## src/rtl/uart_tx_arbiter.sv

```systemverilog
// Round-robin arbiter sharing one UART TX among NUM_REQ byte producers.
// Optional frame watchdog enabled by defining ARB_TIMEOUT_EN.
package uart_tx_arbiter_pkg;
  function automatic int clogb2(input int v);
    int r;
    r = 0;
    for (int i = 0; i < 31; i++) begin
      if ((1 << i) < v) r = i + 1;
    end
    return (r < 1) ? 1 : r;
  endfunction
endpackage

module uart_tx_arbiter
  import uart_tx_arbiter_pkg::*;
#(
  parameter int NUM_REQ        = 4,
  parameter int DATA_WIDTH     = 8,
  parameter int TIMEOUT_CYCLES = 65536
) (
  input  logic                          i_clk,
  input  logic                          i_reset,
  input  logic [NUM_REQ-1:0]            i_req,
  input  logic [NUM_REQ*DATA_WIDTH-1:0] i_data,
  output logic [NUM_REQ-1:0]            o_grant,
  output logic                          o_tx_start,
  output logic [DATA_WIDTH-1:0]         o_tx_data,
  input  logic                          i_tx_done,
  output logic                          o_busy,
  output logic [clogb2(NUM_REQ)-1:0]    o_owner,
  output logic                          o_timeout
);

  localparam int NB_OWNER = clogb2(NUM_REQ);

  if (NUM_REQ < 2 || TIMEOUT_CYCLES < 2) begin : g_bad_cfg
    $error("uart_tx_arbiter: NUM_REQ and TIMEOUT_CYCLES must be >= 2");
  end

  typedef enum logic {
    S_IDLE,
    S_WAIT_DONE
  } state_t;

  state_t                  state_q, state_d;
  logic [NB_OWNER-1:0]     rr_ptr_q, rr_ptr_d;
  logic [NUM_REQ-1:0]      grant_q, grant_d;
  logic                    start_q, start_d;
  logic [DATA_WIDTH-1:0]   data_q, data_d;
  logic                    busy_q, busy_d;
  logic [NB_OWNER-1:0]     owner_q, owner_d;

  logic [DATA_WIDTH-1:0]   data_arr [NUM_REQ];
  logic                    found;
  logic [NB_OWNER-1:0]     win;
  logic [NB_OWNER-1:0]     idx;
  logic [NB_OWNER-1:0]     nxt_ptr;
  logic                    done_ok;

`ifdef ARB_TIMEOUT_EN
  localparam int NB_CNT = clogb2(TIMEOUT_CYCLES);
  logic [NB_CNT-1:0]       cnt_q, cnt_d;
  logic                    tmo_q, tmo_d;
`endif

  // Unpack the flat requester data bus into per-requester bytes.
  always_comb begin
    for (int k = 0; k < NUM_REQ; k++) begin
      data_arr[k] = i_data[k*DATA_WIDTH +: DATA_WIDTH];
    end
  end

  // First active request searching upward from the round-robin pointer.
  always_comb begin
    found = 1'b0;
    win   = '0;
    idx   = '0;
    for (int i = 0; i < NUM_REQ; i++) begin
      idx = NB_OWNER'((int'(rr_ptr_q) + i) % NUM_REQ);
      if (!found && i_req[idx]) begin
        found = 1'b1;
        win   = idx;
      end
    end
  end

  assign nxt_ptr = (owner_q == NB_OWNER'(NUM_REQ - 1)) ?
                   '0 : owner_q + 1'b1;

  // Done is only trusted from the cycle after the start pulse.
  assign done_ok = i_tx_done && !start_q;

  // Next-state and output logic.
  always_comb begin
    state_d  = state_q;
    rr_ptr_d = rr_ptr_q;
    grant_d  = '0;
    start_d  = 1'b0;
    data_d   = data_q;
    busy_d   = busy_q;
    owner_d  = owner_q;
`ifdef ARB_TIMEOUT_EN
    cnt_d    = cnt_q;
    tmo_d    = 1'b0;
`endif
    unique case (state_q)
      S_IDLE: begin
        if (found) begin
          grant_d = NUM_REQ'(1) << win;
          start_d = 1'b1;
          data_d  = data_arr[win];
          owner_d = win;
          busy_d  = 1'b1;
          state_d = S_WAIT_DONE;
`ifdef ARB_TIMEOUT_EN
          cnt_d   = '0;
`endif
        end
      end
      S_WAIT_DONE: begin
        if (done_ok) begin
          state_d  = S_IDLE;
          busy_d   = 1'b0;
          rr_ptr_d = nxt_ptr;
`ifdef ARB_TIMEOUT_EN
        end else if (cnt_q == NB_CNT'(TIMEOUT_CYCLES - 1)) begin
          state_d  = S_IDLE;
          busy_d   = 1'b0;
          rr_ptr_d = nxt_ptr;
          tmo_d    = 1'b1;
        end else begin
          cnt_d    = cnt_q + 1'b1;
`endif
        end
      end
      default: begin
        state_d = S_IDLE;
      end
    endcase
  end

  // State and output registers with synchronous reset.
  always_ff @(posedge i_clk) begin
    if (i_reset) begin
      state_q  <= S_IDLE;
      rr_ptr_q <= '0;
      grant_q  <= '0;
      start_q  <= 1'b0;
      data_q   <= '0;
      busy_q   <= 1'b0;
      owner_q  <= '0;
`ifdef ARB_TIMEOUT_EN
      cnt_q    <= '0;
      tmo_q    <= 1'b0;
`endif
    end else begin
      state_q  <= state_d;
      rr_ptr_q <= rr_ptr_d;
      grant_q  <= grant_d;
      start_q  <= start_d;
      data_q   <= data_d;
      busy_q   <= busy_d;
      owner_q  <= owner_d;
`ifdef ARB_TIMEOUT_EN
      cnt_q    <= cnt_d;
      tmo_q    <= tmo_d;
`endif
    end
  end

  assign o_grant    = grant_q;
  assign o_tx_start = start_q;
  assign o_tx_data  = data_q;
  assign o_busy     = busy_q;
  assign o_owner    = owner_q;
`ifdef ARB_TIMEOUT_EN
  assign o_timeout  = tmo_q;
`else
  assign o_timeout  = 1'b0;
`endif

endmodule

```

## config.mk

```make
export PLATFORM = ihp-sg13g2
export DESIGN_NAME = uart_tx_arbiter
export DESIGN_NICKNAME = d
export VERILOG_FILES = /design/src/rtl/uart_tx_arbiter.sv
export SDC_FILE = /design/constraint.sdc
export NUM_CORES = 1
export LEC_CHECK = 0
export BUFFER_PORTS_ARGS = -buffer_cell sg13g2_buf_1
export CORE_UTILIZATION = 40
export CTS_CLUSTER_DIAMETER = 100
export DETAILED_ROUTE_END_ITERATION = 10
export MAX_ROUTING_LAYER = Metal4
export PLACE_DENSITY = 0.68
export SLEW_MARGIN = 20
export SYNTH_ARGS = -nofsm -noshare
export SYNTH_HDL_FRONTEND = slang
export SYNTH_SLANG_ARGS = --single-unit
export TNS_END_PERCENT = 100
```

## constraint.sdc

```tcl
create_clock -name i_clk -period 1 [get_ports i_clk]
set_input_delay 0.15 -clock i_clk [delete_from_list [all_inputs] [get_ports i_clk]]
set_output_delay 0.15 -clock i_clk [all_outputs]
set_load 0.02 [all_outputs]
```

==> impl_metrics.xml, run 1 <==
<?xml version="1.0" encoding="UTF-8"?>
<metrics>
  <group name="outcome">
    <metric name="run_status" unit="">finished with violations</metric>
    <metric name="failed_checks" unit="">negative setup slack</metric>
  </group>
  <group name="yosys">
    <metric name="yosys-mux-area-fraction" unit="%">0</metric>
    <metric name="post_synth_num_cell_types" unit="">30</metric>
    <metric name="yosysSeqAreaShare" unit="%">37.07</metric>
    <metric name="post_synth_instance_area" unit="sq mm">0.002511</metric>
    <metric name="main_combinational_cell_family_by_area_after_synthesis" unit="">simple AND/OR/NAND/NOR gates</metric>
    <metric name="ys_seq_elements" unit="">19</metric>
    <metric name="synth_largest_type_area_fraction" unit="%">37.07</metric>
    <metric name="ys_warn_count" unit="">1</metric>
    <metric name="netlist_instances" unit="">176</metric>
    <metric name="yosys.area_share.xor_xnor" unit="%">0.5780</metric>
    <metric name="synth_area_per_cell" unit="sq um">14.27</metric>
    <metric name="yosys.area.top_type" unit="">sg13g2_dfrbpq_1</metric>
    <metric name="synthSimpleGateAreaFrac" unit="%">30.42</metric>
    <metric name="synth-compound-area-share" unit="%">18.13</metric>
    <metric name="synth.top_cells.by_area" unit="">sg13g2_dfrbpq_1 (37%), sg13g2_and3_1 (7.1%), sg13g2_o21ai_1 (6.5%)</metric>
    <metric name="predominant_post_synthesis_flop_cell" unit="">sg13g2_dfrbpq_1</metric>
  </group>
  <group name="pwr">
    <metric name="leakage" unit="nW">168.6</metric>
    <metric name="power-per-cell-area" unit="mW/mm^2">535.6</metric>
    <metric name="worst_ir_drop_vdd" unit="mV">5.815</metric>
    <metric name="total_power" unit="mW">1.849</metric>
  </group>
  <group name="setup_path">
    <metric name="cp_max_fo" unit="">8</metric>
    <metric name="reg2regPathDepth" unit="">8</metric>
    <metric name="critical_path.startpoint_type" unit="">flop</metric>
    <metric name="regToRegSetupSlack" unit="ns">-0.09</metric>
    <metric name="r2r-start" unit="">rr_ptr_q[0]$_SDFFE_PP0P_</metric>
    <metric name="timing.rr.end" unit="">o_tx_data[1]$_SDFFE_PP0P_</metric>
    <metric name="cp.required" unit="ns">1.07</metric>
    <metric name="critical_path.startpoint" unit="">rr_ptr_q[0]$_SDFFE_PP0P_</metric>
    <metric name="critPathArrivalTime" unit="ns">1.15</metric>
    <metric name="criticalPathCategory" unit="">flop to flop</metric>
    <metric name="worst_setup_path_end_kind" unit="">flop</metric>
  </group>
  <group name="detailed_routing">
    <metric name="detailroute.via_count" unit="">1478</metric>
    <metric name="antenna_violating_nets_post_route" unit="">0</metric>
    <metric name="metal2Wirelength" unit="microns">2884</metric>
    <metric name="viasPerCell" unit="">4.910</metric>
    <metric name="detail_route.first_pass.iterations" unit="">4</metric>
    <metric name="wire_per_inst" unit="microns">18.09</metric>
    <metric name="metal3WireLength" unit="microns">2483</metric>
    <metric name="drt_drc_violations_left" unit="">0</metric>
    <metric name="wirelength_routed" unit="microns">5446</metric>
    <metric name="initialDrtViolationCount" unit="">72</metric>
    <metric name="metal4_wirelength" unit="microns">78</metric>
  </group>
  <group name="clocking">
    <metric name="cts-htree-levels" unit="">2</metric>
    <metric name="number_of_buffers_added_by_the_clock_tree_synthesis_step" unit="">5</metric>
    <metric name="cts_tree" unit="">done</metric>
    <metric name="later_pin_clock_latency_in_the_skew_report" unit="ns">0.18</metric>
    <metric name="cts-root-to-sink-buffers" unit="">2</metric>
    <metric name="cts.sinks" unit="">19</metric>
    <metric name="worst_setup_hold_path_clk_slew" unit="ns">0.04</metric>
    <metric name="clk_root_buffer_cell" unit="">sg13g2_buf_4</metric>
  </group>
  <group name="global_route">
    <metric name="overflow" unit="">0</metric>
    <metric name="global_route_wire_length_before_repair" unit="microns">8791</metric>
    <metric name="vias_in_the_first_global_route" unit="">1566</metric>
    <metric name="gr-usage-all-layers" unit="%">8.298</metric>
    <metric name="grt_antenna_before_repair" unit="">0</metric>
    <metric name="largest_net_degree_at_the_start_of_global_routing" unit="">9</metric>
  </group>
  <group name="placement">
    <metric name="placedInstanceArea" unit="sq mm">0.003260</metric>
    <metric name="portBuffers" unit="">54</metric>
    <metric name="dp.final_hpwl" unit="microns">4632</metric>
    <metric name="pre_cts_worst_setup_slack" unit="ns">-0.1483</metric>
    <metric name="place_congestion" unit="">0.6505</metric>
  </group>
  <group name="timing">
    <metric name="pins_over_their_fanout_limit" unit="">0</metric>
    <metric name="slew_violations" unit="">0</metric>
    <metric name="fin_skew" unit="ns">0.006293</metric>
    <metric name="min_period" unit="ns">1.088</metric>
    <metric name="timing.max_slew.rel_slack" unit="%">91.38</metric>
    <metric name="final_min_period_over_clock_period" unit="%">108.8</metric>
    <metric name="timing.final.setup_violations" unit="">10</metric>
    <metric name="timing.hold.ws" unit="ns">0.2257</metric>
    <metric name="smallest_setup_slack_after_layout" unit="ns">-0.08753</metric>
    <metric name="report.final.hold_viol_count" unit="">0</metric>
    <metric name="measured_slew_at_the_worst_slew_check_pin" unit="ns">0.2162</metric>
    <metric name="timing.fmax" unit="GHz">0.9195</metric>
    <metric name="grt_setup_unrepaired" unit="">true</metric>
  </group>
  <group name="floorplanning">
    <metric name="dieArea" unit="sq mm">0.01305</metric>
    <metric name="die-height" unit="microns">114.2</metric>
    <metric name="pin_count" unit="">56</metric>
    <metric name="initial_utilization" unit="%">42.20</metric>
    <metric name="floorplan.rows" unit="">20</metric>
    <metric name="n_taps" unit="">0</metric>
    <metric name="dieWidth" unit="microns">114.2</metric>
    <metric name="core" unit="sq mm">0.005951</metric>
  </group>
  <group name="cells_and_area">
    <metric name="fin_util" unit="%">58.02</metric>
    <metric name="flow.area_growth_from_synthesis" unit="%">37.50</metric>
    <metric name="postLayoutCellArea" unit="sq mm">0.003453</metric>
    <metric name="layout_commonest_cell" unit="">sg13g2_buf_1</metric>
    <metric name="mostFrequentLayoutCells" unit="">sg13g2_buf_1 (93), sg13g2_inv_1 (22), sg13g2_tiehi (19), sg13g2_o21ai_1 (18), sg13g2_dfrbpq_1 (17)</metric>
    <metric name="num-nets-final" unit="">339</metric>
    <metric name="antennaDiodeCount" unit="">0</metric>
    <metric name="drive_gt1_share" unit="%">12.96</metric>
  </group>
  <group name="worst_hold_path">
    <metric name="min_delay_worst_endpoint" unit="">o_tx_data[1]$_SDFFE_PP0P_</metric>
    <metric name="hold_class" unit="">input port to flop</metric>
    <metric name="holdCritStartpoint" unit="">i_data[9]</metric>
    <metric name="whs_path_depth" unit="">5</metric>
  </group>
  <group name="job">
    <metric name="number_of_max_cap_violations" unit="">0</metric>
  </group>
</metrics>
==> routing by layer <==
layer | part of all wire [%] | up-vias | global-route usage, %
Metal5 | 0 | - | -
Metal4 | 1.4 | 0 | 0
Metal3 | 46 | 25 | 9.836
Metal2 | 53 | 615 | 14.59
Metal1 | - | 838 | -
==> report_power, final <==
part           switching, mW  internal, mW
clock                  0.167         0.209
combinational          0.192         0.161
sequential            0.0197          1.10
total                  0.379          1.47
==> synthesized netlist by cell type, types with 2 or more instances <==
| cell | n |
|---|---|
| sg13g2_inv_1 | 21 |
| sg13g2_dfrbpq_1 | 19 |
| sg13g2_o21ai_1 | 18 |
| sg13g2_a21oi_1 | 15 |
| sg13g2_and3_1 | 14 |
| sg13g2_nand2_1 | 13 |
| sg13g2_nand3_1 | 11 |
| sg13g2_nor2b_1 | 9 |
| sg13g2_a21oi_2 | 7 |
| sg13g2_nor2_1 | 7 |
| sg13g2_and2_1 | 6 |
| sg13g2_nand2b_1 | 5 |
| sg13g2_a221oi_1 | 3 |
| sg13g2_buf_1 | 3 |
| sg13g2_buf_16 | 3 |
| sg13g2_buf_2 | 3 |
| sg13g2_nor3_1 | 3 |
| sg13g2_and4_1 | 2 |
| sg13g2_nand4_1 | 2 |
| sg13g2_or2_1 | 2 |
==> worst max-delay path by stage <==
stage                     cells after the start                         to
final                                         8  o_tx_data[1]$_SDFFE_PP0P_
after floorplan                               8  o_tx_data[4]$_SDFFE_PP0P_
after detailed placement                      8  o_tx_data[5]$_SDFFE_PP0P_
after global placement                        8  o_tx_data[1]$_SDFFE_PP0P_
after CTS                                     7  o_tx_data[5]$_SDFFE_PP0P_
after global routing                          7  o_tx_data[7]$_SDFFE_PP0P_
==> cell type report <==
class,instances,area (sq um)
clock buffers,7,87.09
clock inverters,1,5.443
fillers,364,2498
inverters,22,132.5
multi-input cells,123,1246
flip-flops and latches,19,934.4
tie cells,20,145.2
repair buffers,109,901.8
==> state kept, by name, summed over array words and instances, names as in the netlist <==
register	count
rr_ptr_q	2
o_owner	2
o_tx_start	1
o_tx_data	8
o_busy	1
state_q	1
o_grant	4
==> kinds of logic after synthesis <==
family | count (synthesis)
flip-flops | 19
AND/OR/NAND/NOR | 78
XOR/XNOR | 1
AO/OA/AOI/OAI | 44
buffers and inverters | 32
other | 2
==> what timing repair did <==
item / CTS / global route
setup buffers: 5 / 4
endpoints found under the setup margin: 11 / 14
resized for setup: 4 / 5
hold buffers: 0 / 0
pin swaps: 10 / 4
==> metrics by stage <==
step | TNS, ns | std cells
after CTS | -0.4227 | 297
after floorplan | -0.02227 | 194
final | -0.5603 | 301
after global routing | -1.386 | 301
after global placement | -1.042 | 284
after detailed placement | -1.397 | 284
==> worst max-delay path, cell delays in order, from the launching register on <==
cell,delay [ns]
sg13g2_dfrbpq_2,0.21
sg13g2_buf_1,0.08
sg13g2_and2_1,0.07
sg13g2_a22oi_1,0.11
sg13g2_buf_8,0.12
sg13g2_buf_2,0.09
sg13g2_a21oi_1,0.06
sg13g2_o21ai_1,0.14
sg13g2_nand3_1,0.09
Power figures use the tool's default switching activity.
==> run 2, diff against run 1 <==
Settings changed: CORE_ASPECT_RATIO from default to 1.4, RECOVER_POWER from default to 50.
==> run 2 against run 1 <==
  * The run still ends with negative setup slack unresolved
  * Worst setup slack improved by 0.0078 ns
  * Count of clock-buffer cells in the layout did not move
  * Combinational power rose by 5.9%
  * Sequential power barely moved
  * Largest cell class unchanged
  * Largest power group unchanged
==> impl_metrics.xml, run 2 (synthesis results as in run 1) <==
<?xml version="1.0" encoding="UTF-8"?>
<metrics>
  <group name="outcome">
    <metric name="run_status" unit="">finished with violations</metric>
    <metric name="failed_checks" unit="">negative setup slack</metric>
  </group>
  <group name="detailed_routing">
    <metric name="wirelength_routed" unit="microns">5513</metric>
    <metric name="viasPerCell" unit="">4.870</metric>
    <metric name="detailroute.via_count" unit="">1456</metric>
    <metric name="drt_drc_violations_left" unit="">0</metric>
    <metric name="initialDrtViolationCount" unit="">117</metric>
    <metric name="wire_per_inst" unit="microns">18.44</metric>
    <metric name="metal2Wirelength" unit="microns">3307</metric>
    <metric name="antenna_violating_nets_post_route" unit="">0</metric>
    <metric name="detail_route.first_pass.iterations" unit="">4</metric>
    <metric name="metal4_wirelength" unit="microns">152</metric>
    <metric name="metal3WireLength" unit="microns">2053</metric>
  </group>
  <group name="job">
    <metric name="number_of_max_cap_violations" unit="">0</metric>
  </group>
  <group name="setup_path">
    <metric name="worst_setup_path_end_kind" unit="">flop</metric>
    <metric name="max_stage_delay" unit="ns">0.22</metric>
    <metric name="critical_path.startpoint" unit="">rr_ptr_q[1]$_SDFFE_PP0P_</metric>
    <metric name="criticalPathCategory" unit="">flop to flop</metric>
    <metric name="path_common_cell" unit="">sg13g2_buf_8</metric>
    <metric name="cp_max_fo" unit="">8</metric>
    <metric name="critPathArrivalTime" unit="ns">1.14</metric>
    <metric name="critical_path.startpoint_type" unit="">flop</metric>
    <metric name="worst_path_slowest_cell" unit="">sg13g2_dfrbpq_2</metric>
    <metric name="critical_path.cell_chain" unit="">buf_8 &gt; inv_8 &gt; a221oi_1 &gt; buf_4 &gt; buf_8 &gt; a21oi_1 &gt; o21ai_1 &gt; nand3_1</metric>
    <metric name="r2r-start" unit="">rr_ptr_q[1]$_SDFFE_PP0P_</metric>
    <metric name="cp.required" unit="ns">1.06</metric>
  </group>
  <group name="cells_and_area">
    <metric name="flow.area_growth_from_synthesis" unit="%">40.61</metric>
    <metric name="postLayoutCellArea" unit="sq mm">0.003531</metric>
    <metric name="largest_register_ffs" unit="">8</metric>
    <metric name="fin_util" unit="%">58.76</metric>
    <metric name="num-nets-final" unit="">337</metric>
    <metric name="multi_input_comb_area" unit="sq mm">0.001272</metric>
    <metric name="drive_gt1_share" unit="%">15.38</metric>
    <metric name="seq_area" unit="sq um">934.4</metric>
    <metric name="num-fill-cells" unit="">371</metric>
    <metric name="antennaDiodeCount" unit="">0</metric>
    <metric name="mostFrequentLayoutCells" unit="">sg13g2_buf_1 (89), sg13g2_inv_1 (22), sg13g2_tiehi (19), sg13g2_o21ai_1 (18), sg13g2_dfrbpq_1 (17)</metric>
    <metric name="layout_commonest_cell" unit="">sg13g2_buf_1</metric>
  </group>
  <group name="timing">
    <metric name="fin_skew" unit="ns">0.005823</metric>
    <metric name="final_min_period_over_clock_period" unit="%">108.0</metric>
    <metric name="report.final.hold_viol_count" unit="">0</metric>
    <metric name="timing.fmax" unit="GHz">0.9262</metric>
    <metric name="measured_slew_at_the_worst_slew_check_pin" unit="ns">0.1768</metric>
    <metric name="smallest_setup_slack_after_layout" unit="ns">-0.07969</metric>
    <metric name="pins_over_their_fanout_limit" unit="">0</metric>
    <metric name="timing.max_slew.rel_slack" unit="%">92.95</metric>
    <metric name="timing.final.setup_violations" unit="">10</metric>
    <metric name="slew_violations" unit="">0</metric>
    <metric name="tns" unit="ns">-0.6502</metric>
    <metric name="min_period" unit="ns">1.080</metric>
    <metric name="grt_setup_unrepaired" unit="">true</metric>
  </group>
  <group name="clocking">
    <metric name="cts.sinks" unit="">19</metric>
    <metric name="cts-htree-levels" unit="">2</metric>
    <metric name="worst_setup_hold_path_clk_slew" unit="ns">0.05</metric>
    <metric name="clk_root_buffer_cell" unit="">sg13g2_buf_4</metric>
    <metric name="cts-root-to-sink-buffers" unit="">2</metric>
    <metric name="later_pin_clock_latency_in_the_skew_report" unit="ns">0.19</metric>
    <metric name="cts_tree" unit="">done</metric>
    <metric name="hold_buffers" unit="">0</metric>
    <metric name="number_of_buffers_added_by_the_clock_tree_synthesis_step" unit="">5</metric>
  </group>
  <group name="floorplanning">
    <metric name="initial_utilization" unit="%">41.79</metric>
    <metric name="floorplan.rows" unit="">24</metric>
    <metric name="core" unit="sq mm">0.006009</metric>
    <metric name="dieWidth" unit="microns">102.0</metric>
    <metric name="n_taps" unit="">0</metric>
    <metric name="pin_count" unit="">56</metric>
    <metric name="die-height" unit="microns">128.8</metric>
    <metric name="dieArea" unit="sq mm">0.01313</metric>
  </group>
  <group name="global_route">
    <metric name="gr-usage-all-layers" unit="%">8.586</metric>
    <metric name="global_route_wire_length_before_repair" unit="microns">8719</metric>
    <metric name="grt_antenna_before_repair" unit="">0</metric>
    <metric name="vias_in_the_first_global_route" unit="">1467</metric>
    <metric name="overflow" unit="">0</metric>
    <metric name="largest_net_degree_at_the_start_of_global_routing" unit="">9</metric>
  </group>
  <group name="placement">
    <metric name="dp.final_hpwl" unit="microns">4489</metric>
    <metric name="portBuffers" unit="">54</metric>
    <metric name="place_congestion" unit="">0.6476</metric>
    <metric name="placedInstanceArea" unit="sq mm">0.003290</metric>
  </group>
  <group name="pwr">
    <metric name="power-per-cell-area" unit="mW/mm^2">533.3</metric>
    <metric name="leakage" unit="nW">168.3</metric>
    <metric name="total_power" unit="mW">1.883</metric>
    <metric name="worst_ir_drop_vdd" unit="mV">3.168</metric>
  </group>
  <group name="worst_hold_path">
    <metric name="hold_class" unit="">input port to flop</metric>
    <metric name="holdCritStartpoint" unit="">i_data[8]</metric>
  </group>
</metrics>
## run 2: cell types whose count changed in the layout (fill, tap and decap cells not counted), moves of 2 or more
cell / delta
sg13g2_buf_2: -3
sg13g2_buf_8: +4
sg13g2_a21oi_2: +3
sg13g2_nand2b_2: +2
sg13g2_nand2b_1: -2
sg13g2_buf_1: -4
sg13g2_a21oi_1: -3
## run 2: worst max-delay path: cells and delay by family, from the launching register on
family,cells,cell delay [ns]
buf+inv,4,0.38
simple gates,1,0.08
flops,1,0.22
compound gates,3,0.27
## run 2: per-layer routing
layer / vias to the layer above / share of wire [%] / global-route usage, %
Metal1: 835 / - / -
Metal4: 0 / 2.8 / 0
Metal2: 588 / 60 / 17.87
Metal3: 33 / 37 / 8.096
Metal5: - / 0 / -
## run 2: final cells by class
class	count	area share [%]
clock buffer	7	2.467
clock inverter	1	0.1542
inverter	22	3.751
multi-input combinational	123	36.02
sequential	19	26.46
tie	20	4.111
timing repair buffer	107	27.03
## run 2: per-stage QoR
step	std cells	hold slack (ns)	setup WS [ns]
finish	299	0.2296	-0.07969
global route	299	0.2323	-0.1818
CTS	295	0.2240	-0.07771
detailed placement	284	0.2946	-0.1295
global placement	284	0.2878	-0.1329
floorplan	194	0.3261	-0.01114
## run 2: power by group
part	switching, mW	internal (mW)
Sequential	0.0201	1.10
Combinational	0.195	0.180
Clock	0.179	0.209
Total	0.394	1.49
## run 2: timing repair
item | 4_1_cts | 5_1_grt
gates resized for setup | 8 | 8
setup buffers | 3 | 4
pin swaps | 6 | 5
setup endpoints to repair | 13 | 15
## run 2: final timing paths
check | cells after the start | slack (ns) | end
min | 5 | 0.23 | o_tx_data[0]$_SDFFE_PP0P_
max reg2reg | 8 | -0.08 | o_tx_data[3]$_SDFFE_PP0P_
max | 8 | -0.08 | o_tx_data[3]$_SDFFE_PP0P_
min reg2reg | 2 | 0.30 | o_busy$_SDFFE_PP0P_
